**src/rtl/arbitrated_stream_mux_pkg.sv**
```systemverilog
// arbitrated_stream_mux_pkg: shared arbiter state encodings and index-width helper.
// Optional feature macro: ARB_STREAM_MUX_LOCK_EN adds the ARB_LOCKED state.
package arbitrated_stream_mux_pkg;

    typedef enum logic [1:0] {
        ARB_IDLE   = 2'd0,
        ARB_ACTIVE = 2'd1
`ifdef ARB_STREAM_MUX_LOCK_EN
        ,
        ARB_LOCKED = 2'd2
`endif
    } arb_state_e;

    // Bits needed to index INPUTS requesters; never below one bit.
    function automatic int idx_width(input int n);
        return (n > 1) ? $clog2(n) : 1;
    endfunction

endpackage

```
**src/rtl/arbitrated_stream_mux_picker.sv**
```systemverilog
// rr_priority_picker: combinational round-robin search over a request vector.
// Ports: req (requests), start (first index searched), hit (any request),
//        idx (winner index), onehot (winner one-hot, zero without hit).
module rr_priority_picker
    import arbitrated_stream_mux_pkg::*;
#(
    parameter int INPUTS = 4,
    localparam int IW = idx_width(INPUTS)
) (
    input  logic [INPUTS-1:0] req,
    input  logic [IW-1:0]     start,
    output logic              hit,
    output logic [IW-1:0]     idx,
    output logic [INPUTS-1:0] onehot
);

    // Explicit wrap so non-power-of-two INPUTS never aliases through truncation.
    function automatic logic [IW-1:0] wrap_add(input logic [IW-1:0] a, input int b);
        int s;
        s = int'(a) + b;
        return IW'((s > INPUTS - 1) ? s - INPUTS : s);
    endfunction

    // Scan from the farthest offset down so the nearest request to start wins.
    always_comb begin
        hit = 1'b0;
        idx = '0;
        for (int k = INPUTS - 1; k >= 0; k--) begin
            if (req[wrap_add(start, k)]) begin
                hit = 1'b1;
                idx = wrap_add(start, k);
            end
        end
        onehot = hit ? (INPUTS'(1) << idx) : '0;
    end

endmodule

```
**src/rtl/arbitrated_stream_mux.sv**
```systemverilog
// arbitrated_stream_mux: registered N-to-1 round-robin stream mux with valid/ready.
// Ports: clk, rst (async, active-high), req_valid/req_data/req_ready (sources),
//        out_valid/out_data/out_ready/out_source (sink), busy.
// Optional feature macro: ARB_STREAM_MUX_LOCK_EN adds req_lock and the locked state.
module arbitrated_stream_mux
    import arbitrated_stream_mux_pkg::*;
#(
    parameter int WIDTH = 32,
    parameter int INPUTS = 4,
    parameter logic [WIDTH-1:0] DEFAULT = '0,
    localparam int IW = idx_width(INPUTS)
) (
    input  logic                     clk,
    input  logic                     rst,
    input  logic [INPUTS-1:0]        req_valid,
    input  logic [WIDTH*INPUTS-1:0]  req_data,
`ifdef ARB_STREAM_MUX_LOCK_EN
    input  logic [INPUTS-1:0]        req_lock,
`endif
    output logic [INPUTS-1:0]        req_ready,
    output logic                     out_valid,
    output logic [WIDTH-1:0]         out_data,
    input  logic                     out_ready,
    output logic [INPUTS-1:0]        out_source,
    output logic                     busy
);

    arb_state_e        state_q, state_d;
    logic [IW-1:0]     grant_q, grant_d, rr_ptr_q, rr_ptr_d, ptr_nxt, pick_start, pick_idx;
    logic [INPUTS-1:0] grant_oh_q, grant_oh_d, out_source_q, out_source_d, pick_oh;
    logic [WIDTH-1:0]  out_data_q, out_data_d;
    logic              out_valid_q, out_valid_d, space, xfer, lock_g, pick_hit;

    assign space   = !out_valid_q || out_ready;
    assign xfer    = (state_q != ARB_IDLE) && req_valid[grant_q] && space;
    assign ptr_nxt = (grant_q == IW'(INPUTS - 1)) ? '0 : grant_q + 1'b1;
    // After a transfer the re-pick starts just past the granted source.
    assign pick_start = xfer ? ptr_nxt : rr_ptr_q;
`ifdef ARB_STREAM_MUX_LOCK_EN
    assign lock_g = req_lock[grant_q];
`else
    assign lock_g = 1'b0;
`endif

    rr_priority_picker #(.INPUTS(INPUTS)) u_picker (
        .req    (req_valid),
        .start  (pick_start),
        .hit    (pick_hit),
        .idx    (pick_idx),
        .onehot (pick_oh)
    );

    always_comb begin
        state_d      = state_q;
        grant_d      = grant_q;
        grant_oh_d   = grant_oh_q;
        rr_ptr_d     = rr_ptr_q;
        out_valid_d  = out_valid_q;
        out_data_d   = out_data_q;
        out_source_d = out_source_q;
        if (state_q == ARB_IDLE) begin
            if (pick_hit) begin
                state_d    = ARB_ACTIVE;
                grant_d    = pick_idx;
                grant_oh_d = pick_oh;
            end
        end else if (xfer) begin
            out_data_d   = req_data[int'(grant_q)*WIDTH +: WIDTH];
            out_source_d = grant_oh_q;
            rr_ptr_d     = ptr_nxt;
`ifdef ARB_STREAM_MUX_LOCK_EN
            if (lock_g) begin
                state_d = ARB_LOCKED;
            end else
`endif
            if (pick_hit) begin
                state_d    = ARB_ACTIVE;
                grant_d    = pick_idx;
                grant_oh_d = pick_oh;
            end else begin
                state_d = ARB_IDLE;
            end
        end else if (!req_valid[grant_q] && state_q == ARB_ACTIVE) begin
            // Source withdrew before its beat transferred: abandon without capture.
            state_d = ARB_IDLE;
        end
        // A capture in the same cycle as a drain keeps the register full.
        if (xfer) begin
            out_valid_d = 1'b1;
        end else if (out_ready) begin
            out_valid_d  = 1'b0;
            out_source_d = '0;
        end
    end

    always_ff @(posedge clk or posedge rst) begin
        if (rst) begin
            state_q      <= ARB_IDLE;
            grant_q      <= '0;
            grant_oh_q   <= '0;
            rr_ptr_q     <= '0;
            out_valid_q  <= 1'b0;
            out_data_q   <= DEFAULT;
            out_source_q <= '0;
        end else begin
            state_q      <= state_d;
            grant_q      <= grant_d;
            grant_oh_q   <= grant_oh_d;
            rr_ptr_q     <= rr_ptr_d;
            out_valid_q  <= out_valid_d;
            out_data_q   <= out_data_d;
            out_source_q <= out_source_d;
        end
    end

    assign req_ready  = (state_q != ARB_IDLE && space) ? grant_oh_q : '0;
    assign out_valid  = out_valid_q;
    assign out_data   = out_data_q;
    assign out_source = out_source_q;
    assign busy       = (state_q != ARB_IDLE) || out_valid_q;

    logic unused_lock;
    assign unused_lock = lock_g;

endmodule

```
**config.mk**
```make
export PLATFORM = asap7
export DESIGN_NAME = arbitrated_stream_mux
export DESIGN_NICKNAME = d
export VERILOG_FILES = /design/src/rtl/arbitrated_stream_mux_pkg.sv /design/src/rtl/arbitrated_stream_mux_picker.sv /design/src/rtl/arbitrated_stream_mux.sv
export SDC_FILE = /design/constraint.sdc
export NUM_CORES = 1
export LEC_CHECK = 0
export ABC_AREA = 1
export BUFFER_PORTS_ARGS = -buffer_cell BUFx4_ASAP7_75t_R
export CORE_MARGIN = 2.5
export CORE_UTILIZATION = 54
export CORNER = TC
export CTS_CLUSTER_SIZE = 16
export DETAILED_ROUTE_END_ITERATION = 8
export HOLD_SLACK_MARGIN = 10.0
export PLACE_DENSITY = 0.88
export SLEW_MARGIN = 15
export SYNTH_ARGS = -nofsm -noshare
export SYNTH_HDL_FRONTEND = slang
export SYNTH_SLANG_ARGS = --single-unit
```
**constraint.sdc**
```tcl
# times in ps, capacitances in fF
create_clock -name clk -period 560 [get_ports clk]
set_input_delay 112 -clock clk [delete_from_list [all_inputs] [get_ports clk]]
set_output_delay 112 -clock clk [all_outputs]
set_load 1 [all_outputs]
```
# --- Yosys cells after proc, flatten, opt, wreduce, memory -nomap -nowiden ---
# Cells that the tools add are included.
totals:
  regBits: 47
  elab_cells: 87
  in_bits: 135
  out_inout_bits: 42
op_classes:
  bitwise_logic: 1
  n_reduce_logical: 15
  mux: 42
  magnitude_cmp: 9
  addsub: 8
  shift: 2
  n_eq_ne: 3
op_table:
  columns: ["op", "n"]
  rows:
  - ["$shiftx 128x8->32", 1]
  - ["$mux 2", 17]
  - ["$mux 4", 8]
  - ["$lt 2x3->1 const B", 5]
  - ["$mux 1", 12]
  - ["$bmux 1 s2", 5]
  - ["$gt 3x2->1 const B", 3]
  - ["$sub 2x1->2 const B", 4]
  - ["$add 2x2->3 const B", 2]
  - ["$reduce_bool 2->1", 3]
  - ["$logic_and 1x1->1", 4]
  - ["$reduce_and 2->1", 2]
  - ["$shl 1x2->4 const A", 1]
  - ["$add 2x1->3 const B", 1]
  - ["$reduce_bool 3->1", 1]
  - ["$add 2x1->2 const B", 1]
  - ["$eq 2x1->1 const B", 1]
  - ["$eq 2x2->1 const B", 1]
  - ["$gt 2x2->1 const B", 1]
  - ["$logic_not 1->1", 2]
  - ["$logic_not 2->1", 1]
  - ["$logic_or 1x1->1", 2]
  - ["$ne 2x2->1 const B", 1]
  - ["$not 1->1", 1]

# --- Longest topological paths before layout ---
# Gate-level depths: netlist of the first run.
logic_depth:
  ltp_word: 18
  depth_mapped: 15
  depth_no_buf: 14

# --- By module ---
# A second synthesis of the first run with hierarchy kept.
unflattened:
  hier_cells: 477
  area_unflattened_um2: 53.946
modules_own_cells:
  columns: ["module", "cells_each", "seq_area_each_um2", "n_inst", "area_each_um2"]
  rows:
  - ["arbitrated_stream_mux", 428, 17.438, 1, 48.785]
  - ["rr_priority_picker", 49, 0.000, 1, 5.161]

# --- Worst setup path before layout of the first run ---
# OpenSTA, ideal clock, no wires.
synth_timing:
  path_type: "input -> register"
  startpoint: "input port out_ready"
  endpoint: "register grant_oh_q[0]"
  t_required_ps: 533.1
  setup_ps: 26.9
  path_buffers: 1
  slack_ps: 134.6
  cell_stages: 13
  arrival_time_ps: 398.5
  cell_sequence: "INVx1 > AO21x1 > BUFx3 > AOI21x1 > NAND2x2 > NAND2x1 > XOR2x1 > NAND2x1 > NAND3x1 > AOI21x1 > NOR2x1 > INVx1 > AOI21x1"
synth_between:
  elab_chain_cells: 16
  word_cells_on_any_way: 39
  classes_between: "add/sub: 7; order compare: 4; shift: 1; mux: 24; reduce/logical: 3"
synth_lines:
  columns: ["element", "line_no", "source"]
  rows:
  - ["from (decl)", "arbitrated_stream_mux.sv:23", "input logic out_ready,"]
  - ["$logic_or 1x1->1 (*)", "arbitrated_stream_mux.sv:34", "assign space = !out_valid_q || out_ready;"]
  - ["$logic_and 1x1->1 (*)", "arbitrated_stream_mux.sv:35", "assign xfer = (state_q != ARB_IDLE) && req_valid[grant_q] && space;"]
  - ["$mux 2", null, null]
  - ["$add 2x2->3", "arbitrated_stream_mux_picker.sv:20", "s = int'(a) + b;"]
  - ["$gt 3x2->1 / $sub 2x1->2 (equally long branches)", "arbitrated_stream_mux_picker.sv:21", "return IW'((s > INPUTS - 1) ? s - INPUTS : s);"]
  - ["$mux 2", "arbitrated_stream_mux_picker.sv:21", null]
  - ["$bmux 1 s2", "arbitrated_stream_mux_picker.sv:29", "if (req[wrap_add(start, k)]) begin"]
  - ["$mux 1 (implied by the code)", "arbitrated_stream_mux_picker.sv:29", null]
  - ["$mux 2 (4 in series)", "arbitrated_stream_mux_picker.sv:29", null]
  - ["$shl 1x2->4", "arbitrated_stream_mux_picker.sv:34", "onehot = hit ? (INPUTS'(1) << idx) : '0;"]
  - ["$mux 4", "arbitrated_stream_mux.sv:62, arbitrated_stream_mux.sv:76", null]
  - ["$mux 4", "arbitrated_stream_mux.sv:67", "end else if (xfer) begin"]
  - ["$mux 4", "arbitrated_stream_mux.sv:61", "if (state_q == ARB_IDLE) begin"]
  - ["to (signal assigned)", "arbitrated_stream_mux.sv:108", "grant_oh_q <= grant_oh_d;"]
  - ["to (decl)", "arbitrated_stream_mux.sv:30", "logic [INPUTS-1:0] grant_oh_q, grant_oh_d, out_source_q, out_source_d, pick_oh;"]
# Every way passes the cells marked *; elsewhere a longest branch is shown, timed or not. The select of a mux whose other input is x is not followed.
# A chain may end at the register's enable or synchronous reset.

# --- Worst setup path after layout of the first run ---
layout_timing:
  startpoint: "register grant_q[0]"
  endpoint: "register grant_oh_q[2]"
layout_between:
  elab_chain_cells: 18
  word_cells_on_any_way: 44
  classes_between: "add/sub: 8; order compare: 4; eq/ne: 1; shift: 1; mux: 27; reduce/logical: 3"
layout_lines:
  columns: ["element", "line_no", "source"]
  rows:
  - ["from (decl)", "arbitrated_stream_mux.sv:29", "logic [IW-1:0] grant_q, grant_d, rr_ptr_q, rr_ptr_d, ptr_nxt, pick_start, pick_idx;"]
  - ["from (signal assigned)", "arbitrated_stream_mux.sv:107", "grant_q <= grant_d;"]
  - ["$bmux 1 s2", "arbitrated_stream_mux.sv:35", null]
  - ["$mux 1 (implied by the code)", "arbitrated_stream_mux.sv:35", null]
  - ["$logic_and 1x1->1 (2 in series)", "arbitrated_stream_mux.sv:35", null]
  - ["$mux 2", null, null]
  - ["$add 2x2->3", "arbitrated_stream_mux_picker.sv:20", null]
  - ["$gt 3x2->1 / $sub 2x1->2 (equally long branches)", "arbitrated_stream_mux_picker.sv:21", null]
  - ["$mux 2", "arbitrated_stream_mux_picker.sv:21", null]
  - ["$bmux 1 s2", "arbitrated_stream_mux_picker.sv:29", null]
  - ["$mux 1 (implied by the code)", "arbitrated_stream_mux_picker.sv:29", null]
  - ["$mux 2 (4 in series)", "arbitrated_stream_mux_picker.sv:29", null]
  - ["$shl 1x2->4", "arbitrated_stream_mux_picker.sv:34", null]
  - ["$mux 4", "arbitrated_stream_mux.sv:62, arbitrated_stream_mux.sv:76", null]
  - ["$mux 4", "arbitrated_stream_mux.sv:67", null]
  - ["$mux 4", "arbitrated_stream_mux.sv:61", null]
# Several ways; a longest one is shown, not always the timed one. The select of a mux whose other input is x is not followed.

==> results of run 1 <==
-- worst min path at each step --
| stage | start | endpoint | slack (ps) | cells after the start |
|---|---|---|---|---|
| 2_1_floorplan | out_source[0]$_DFF_PP0_ | out_source[0]$_DFF_PP0_ | 70 | 2 |
| 6_report | out_source[0]$_DFF_PP0_ | out_source[0]$_DFF_PP0_ | 68 | 2 |
| 5_1_grt | out_source[3]$_DFF_PP0_ | out_source[3]$_DFF_PP0_ | 70 | 2 |
| 4_1_cts | out_source[0]$_DFF_PP0_ | out_source[0]$_DFF_PP0_ | 67 | 2 |
| 3_5_place_dp | out_source[0]$_DFF_PP0_ | out_source[0]$_DFF_PP0_ | 69 | 2 |
| 3_3_place_gp | out_source[1]$_DFF_PP0_ | out_source[1]$_DFF_PP0_ | 68 | 2 |
-- logic make-up after synthesis --
family	count (synthesis)	share of synthesized area
buf+inv	88	0.09153
compound gates	205	0.3746
other cells	1	0.0008172
xor+xnor	3	0.009534
flops	46	0.3258
simple gates	116	0.1978
-- state kept, by name (all words and copies together) (netlist names) --
name / count
out_source: 4
grant_oh_q: 4
out_data: 32
rr_ptr_q: 2
grant_q: 2
out_valid: 1
state_q: 1
-- through the flow --
stage	area, sq um	power (mW)	hold WS, ps
finish	74.68	0.8956	67.81
global route	74.68	0.9356	69.78
CTS	74.68	0.8999	67.14
detailed placement	73.86	0.8470	69.48
global placement	73.86	0.8377	68.34
floorplan	55.49	0.7182	69.68
-- metal layers --
metal  track usage  part of all wire
M7               0                 0
M6               0                 0
M5         0.06513              0.13
M4         0.03831              0.12
M3          0.1561              0.44
M2          0.1549              0.31
-- power breakdown --
group          leakage, nW  switching, mW  internal (mW)
registers             7.60         0.0346          0.155
logic                 51.5          0.337          0.315
clock network        0.955         0.0294         0.0243
-- critical path: stages (launching register included) --
cell and delay (ps):
DFFASRHQNx1 74, BUFx6f 48, AND2x2 34, OAI21x1 13, AOI21x1 51, BUFx3 76
NOR2x1 35, NOR2x1 46, OAI21x1 33, NOR2x2 21, INVx2 13, OAI21x1 14
-- synthesized netlist by cell type --
master	count
AO21x1	101
OA21x2	65
NOR2x1	57
INVx1	53
DFFASRHQNx1	46
AND2x2	34
BUFx2	27
OAI21x1	20
NAND2x1	17
AOI21x1	14
INVx2	5
NAND2x2	5
AO32x1	4
BUFx4f	2
XOR2x1	2
AND4x1	1
BUFx3	1
NAND3x1	1
NOR2x2	1
OAI22x1	1
TIEHIx1	1
XOR2x2	1
-- layout make-up --
cell class              count  area, sq um  share of cell area
tie cells                  46        2.012             0.02694
repair buffers            182        18.55              0.2483
flip-flops and latches     46        17.44              0.2335
multi-input cells         324        31.14              0.4170
inverters                  58        2.624             0.03514
clock buffers               8       0.8165             0.01093
well taps                  72        2.100             0.02811
==> flow_summary.json, run 1 <==
{
  "outcome": "completed",
  "grt_max_degree": 74,
  "route.m4.wl_um": 194,
  "wl_m2_um": 494,
  "final_cell_mix": "BUFx4 (176), AO21x1 (101), OA21x2 (65)",
  "finalSetupViolCount": 0,
  "seq_area_frac_synth": 0.3258,
  "crit_fanout": 73,
  "gr-total-overflow": 0,
  "timing.final.max_slew_violations": 0,
  "fin_util": 0.7775,
  "cp.arrival_ps": 531,
  "num-nets-final": 798,
  "power_per_cell_area_nw_per_um2": 11990,
  "synthCells": 459,
  "numCtsBuffers": 5,
  "area_delta_synth_final_pct": 39.53,
  "p_leak_nw": 60.07,
  "drive_above_1_share": 0.4548,
  "ir_worst_vdd_mv": 4.334,
  "dieArea_sq_um": 223.7,
  "grt_pass1_wl_um": 2427,
  "yosysWarnings": 1,
  "cts_resized": 0,
  "dr.pass1.iters": 2,
  "die_h_um": 14.96,
  "synth_top_cell_by_area": "DFFASRHQNx1",
  "ff2ff_path_depth": 11,
  "fin_cells": 736,
  "synthesis.area_sq_um": 53.52,
  "hold_viol_final": 0,
  "grtUsageTotal": 0.08369,
  "hp-class": "reg2reg",
  "synth_area_leaders": "DFFASRHQNx1 (33%), AO21x1 (17%), OA21x2 (12%)",
  "clock-root-buffer": "BUFx2",
  "io_buffers": 176,
  "route.vias.total": 4807,
  "avgRoutedWirePerCell_um": 2.179,
  "clock_sinks": 46,
  "fp.dieW_um": 14.96,
  "r2r_end": "grant_oh_q[2]$_DFFE_PP0P_",
  "synth.top_cell.area_share": 0.3258,
  "place.detailed.hpwl_um": 1331,
  "diodes": 0,
  "rows": 36,
  "cts_setup_buffers": 0,
  "drc": 0,
  "worst_slack_ps": 70.46,
  "start_kind": "flop",
  "max_slew_margin": 0.3228,
  "endpoint": "grant_oh_q[2]$_DFFE_PP0P_",
  "htreeDepth": 2,
  "skew_ps": 6.178,
  "syn_avg_cell_area_sq_um": 0.1166,
  "drtIter0Drc": 143,
  "layout_commonest_cell": "BUFx4",
  "cts_hold_buffers": 0,
  "ant_nets": 0,
  "reg2reg_from": "grant_q[0]$_DFFE_PP0P_",
  "cts_buffer_depth": 2,
  "maxCapViolations": 0,
  "post-place-cells": 728,
  "insertion_delay_ps": 55,
  "rsz0062_at_grt": "no",
  "avgViaCountPerCell": 6.531,
  "worstSetupEndpointType": "flop",
  "wl_m3_um": 702,
  "cts_tree": "done",
  "ios": 177,
  "worstPathRequired_ps": 601,
  "worstMarginPinSlew_ps": 216.7,
  "fin_tns_setup_ps": 0,
  "gp_congestion": 0.5485,
  "core_sq_um": 96.05,
  "rrSetupSlack_ps": 70,
  "clk_pin_slew_ps": 39,
  "fillCellCount": 551,
  "startpoint": "grant_q[0]$_DFFE_PP0P_",
  "drt-total-wl_um": 1604,
  "netlist-cell-type-count": 22,
  "fin_crit_ps": 489.5,
  "grt_pass1_vias": 4529,
  "pre_cts_ws_ps": 43.72,
  "critPathKind": "reg2reg",
  "synth_seq_cells": 46,
  "start_util": 0.5572,
  "fmax_ghz": 2.043,
  "fin_crit_sh": 0.8742
}
No activity file was read; power rests on OpenSTA's default activity.
==> run 2, diff against run 1 <==
--- a/config.mk
+++ b/config.mk
@@ -5,7 +5,6 @@
 export SDC_FILE = /design/constraint.sdc
 export NUM_CORES = 1
 export LEC_CHECK = 0
-export ABC_AREA = 1
 export BUFFER_PORTS_ARGS = -buffer_cell BUFx4_ASAP7_75t_R
 export CORE_MARGIN = 2.5
 export CORE_UTILIZATION = 54
@@ -13,7 +12,7 @@
 export CTS_CLUSTER_SIZE = 16
 export DETAILED_ROUTE_END_ITERATION = 8
 export HOLD_SLACK_MARGIN = 10.0
-export PLACE_DENSITY = 0.88
+export PLACE_DENSITY = 0.89
 export SLEW_MARGIN = 15
 export SYNTH_ARGS = -nofsm -noshare
 export SYNTH_HDL_FRONTEND = slang
==> run 2 against run 1 <==
Worst setup slack improved by 70 ps; critical endpoint is now grant_oh_q[3]$_DFFE_PP0P_; clock-buffer cell count is the same; synthesized area shrank 3.3%; sequential share of layout area increased by 0.72 points; via count shrank 2.3%; final area down 3.0%; clock skew barely moved; die area down 2.2%; synthesized cell count fell by 7.8%; sequential cell count stayed put; critical path type unchanged; largest cell class unchanged.
==> flow_summary.json, run 2 <==
{
  "worst_slack_ps": 140.8,
  "r2r_end": "grant_oh_q[3]$_DFFE_PP0P_",
  "numCtsBuffers": 5,
  "power_per_cell_area_nw_per_um2": 10850,
  "htreeDepth": 2,
  "drtIter0Drc": 125,
  "final_cell_mix": "BUFx4 (176), AO21x1 (101), AND2x2 (68)",
  "fin_util": 0.7887,
  "grt_pass1_vias": 4451,
  "synth_commonest_cells": "AO21x1 (101), AND2x2 (68), DFFASRHQNx1 (46), INVx1 (46), OR2x2 (33)",
  "pwr-share-comb": 0.685,
  "avgRoutedWirePerCell_um": 2.296,
  "dr.pass1.iters": 4,
  "drc": 0,
  "fin_tns_setup_ps": 0,
  "rows": 35,
  "path_buf_inv": 1,
  "rrSetupSlack_ps": 141,
  "crit_path_max_incr_delay_ps": 120,
  "area_delta_synth_final_pct": 40.01,
  "seqPwrFrac": 0.246,
  "yosys.area_share.simple": 0.2342,
  "netlist-cell-type-count": 33,
  "ios": 177,
  "yosysWarnings": 1,
  "seq_area_frac_synth": 0.3370,
  "multiInputGateArea_sq_um": 29.51,
  "reg2reg_from": "grant_q[0]$_DFFE_PP0P_",
  "largest_reg_flops": 32,
  "clkPwrFrac": 0.069,
  "path_cells": "BUFx3 > XOR2x2 > OR3x1 > OA31x2 > AO221x1 > AOI221x1 > AO31x2",
  "route.vias.total": 4696,
  "p_int_mw": 0.4845,
  "seqCellArea_sq_um": 17.44,
  "synth_top_cell_by_area": "DFFASRHQNx1",
  "core_sq_um": 91.85,
  "fin_crit_sh": 0.7486,
  "clock-root-buffer": "BUFx2",
  "skew_ps": 6.198,
  "cp.arrival_ps": 459,
  "start_util": 0.5633,
  "synthesis.area_sq_um": 51.74,
  "hold_path_end": "out_source[2]$_DFF_PP0_",
  "synth_fa_ha_area_frac": 0,
  "crit_fanout": 56,
  "num-nets-final": 759,
  "worstPathRequired_ps": 600,
  "place.detailed.hpwl_um": 1324,
  "synth_compound_area_frac": 0.3331,
  "swShare": 0.3834,
  "cts_buffer_depth": 2,
  "maxCapViolations": 0,
  "final_area_sq_um": 72.45,
  "gr-total-overflow": 0,
  "clock_sinks": 46,
  "rsz0062_at_grt": "no",
  "cts_tree": "done",
  "outcome": "completed",
  "cp_slowest_cell": "DFFASRHQNx1",
  "dieArea_sq_um": 218.7,
  "fp.dieW_um": 14.79,
  "drt-total-wl_um": 1596,
  "syn_avg_cell_area_sq_um": 0.1223,
  "gr-usage-m3": 0.1546,
  "fin_crit_ps": 419.2,
  "cts_setup_buffers": 0,
  "min_path_cells": 1,
  "ant_nets": 0,
  "hold_viol_final": 0,
  "p_leak_nw": 58.18,
  "gp_congestion": 0.5380,
  "path_delay_family": "flip-flops",
  "insertion_delay_ps": 55,
  "busiest_layer": "M2",
  "ff2ff_path_depth": 7,
  "fmax_ghz": 2.385,
  "synth_seq_cells": 46,
  "pre_cts_ws_ps": 149.0,
  "clk_pin_slew_ps": 40,
  "max_slew_margin": 0.3757,
  "grt_max_degree": 57,
  "synth_comb_area_leader": "compound AO/OA/AOI/OAI gates",
  "p_switching_mw": 0.3013,
  "worstMarginPinSlew_ps": 199.8,
  "worstSetupEndpointType": "flop",
  "drive_above_1_share": 0.5488,
  "grt_util_m2": 0.1613,
  "async_reset_ff_frac": 1.000,
  "grtUsageTotal": 0.08575,
  "min_from": "grant_oh_q[2]$_DFFE_PP0P_",
  "synth_flop_cell": "DFFASRHQNx1",
  "hp-class": "reg2reg",
  "critPathKind": "reg2reg",
  "synthCells": 423,
  "finalSetupViolCount": 0,
  "ir_worst_vdd_mv": 3.382,
  "timing.final.max_slew_violations": 0,
  "start_kind": "flop",
  "cts_hold_buffers": 0,
  "synth.top_cell.area_share": 0.3370,
  "die_h_um": 14.79,
  "cts_resized": 0,
  "grt_pass1_wl_um": 2366,
  "synth_xor_area_frac": 0.003099,
  "startpoint": "grant_q[0]$_DFFE_PP0P_",
  "placedInstanceArea_sq_um": 71.63,
  "io_buffers": 176,
  "synth_most_common_cell": "AO21x1",
  "synth_area_leaders": "DFFASRHQNx1 (34%), AO21x1 (17%), AND2x2 (11%)",
  "use_m4": 0.03953,
  "diodes": 0,
  "layout_commonest_cell": "BUFx4",
  "avgViaCountPerCell": 6.757,
  "fillCellCount": 507
}
## run 2: logic make-up after synthesis
group                  after synthesis
buffers and inverters               80
AND/OR/NAND/NOR                    135
flip-flops                          46
other                                1
AO/OA/AOI/OAI                      160
XOR/XNOR                             1
## run 2: area by class of cell
| cell class | count | area share |
|---|---|---|
| inverters | 47 | 0.02958 |
| tie cells | 46 | 0.02777 |
| flip-flops and latches | 46 | 0.2407 |
| multi-input cells | 296 | 0.4073 |
| well taps | 70 | 0.02817 |
| clock buffers | 8 | 0.01127 |
| repair buffers | 182 | 0.2552 |
## run 2: through the flow
step | hold WS (ps) | total power [mW] | std cells
2_1_floorplan | 61.66 | 0.6186 | 468
3_3_place_gp | 66.89 | 0.7281 | 687
3_5_place_dp | 66.15 | 0.7365 | 687
4_1_cts | 59.72 | 0.7892 | 695
5_1_grt | 61.84 | 0.8188 | 695
6_report | 59.98 | 0.7859 | 695
## run 2: power groups by stage
stage               sequential [mW]  combinational [mW]  clock (mW)
floorplan                     0.184               0.434           0
global placement              0.196               0.532           0
detailed placement            0.197               0.539           0
CTS                           0.194               0.541      0.0545
global route                  0.196               0.565      0.0574
finish                        0.194               0.538      0.0541
## run 2: per-layer routing
layer | routed length (um) | vias up
M2 | 482 | 2398
M3 | 673 | 389
M4 | 218 | 120
M1 | - | 1787
M5 | 221 | 2
M6 | 0 | 0
M7 | 0 | -
## run 2: how the worst max path moves through the flow
stage                                end  cells past startpoint  slack (ps)
2_1_floorplan  grant_oh_q[0]$_DFFE_PP0P_                      7         224
3_3_place_gp      grant_q[0]$_DFFE_PP0P_                      7         156
3_5_place_dp   grant_oh_q[0]$_DFFE_PP0P_                      7         149
4_1_cts        grant_oh_q[0]$_DFFE_PP0P_                      6         142
5_1_grt        grant_oh_q[0]$_DFFE_PP0P_                      6         123
6_report       grant_oh_q[3]$_DFFE_PP0P_                      7         141
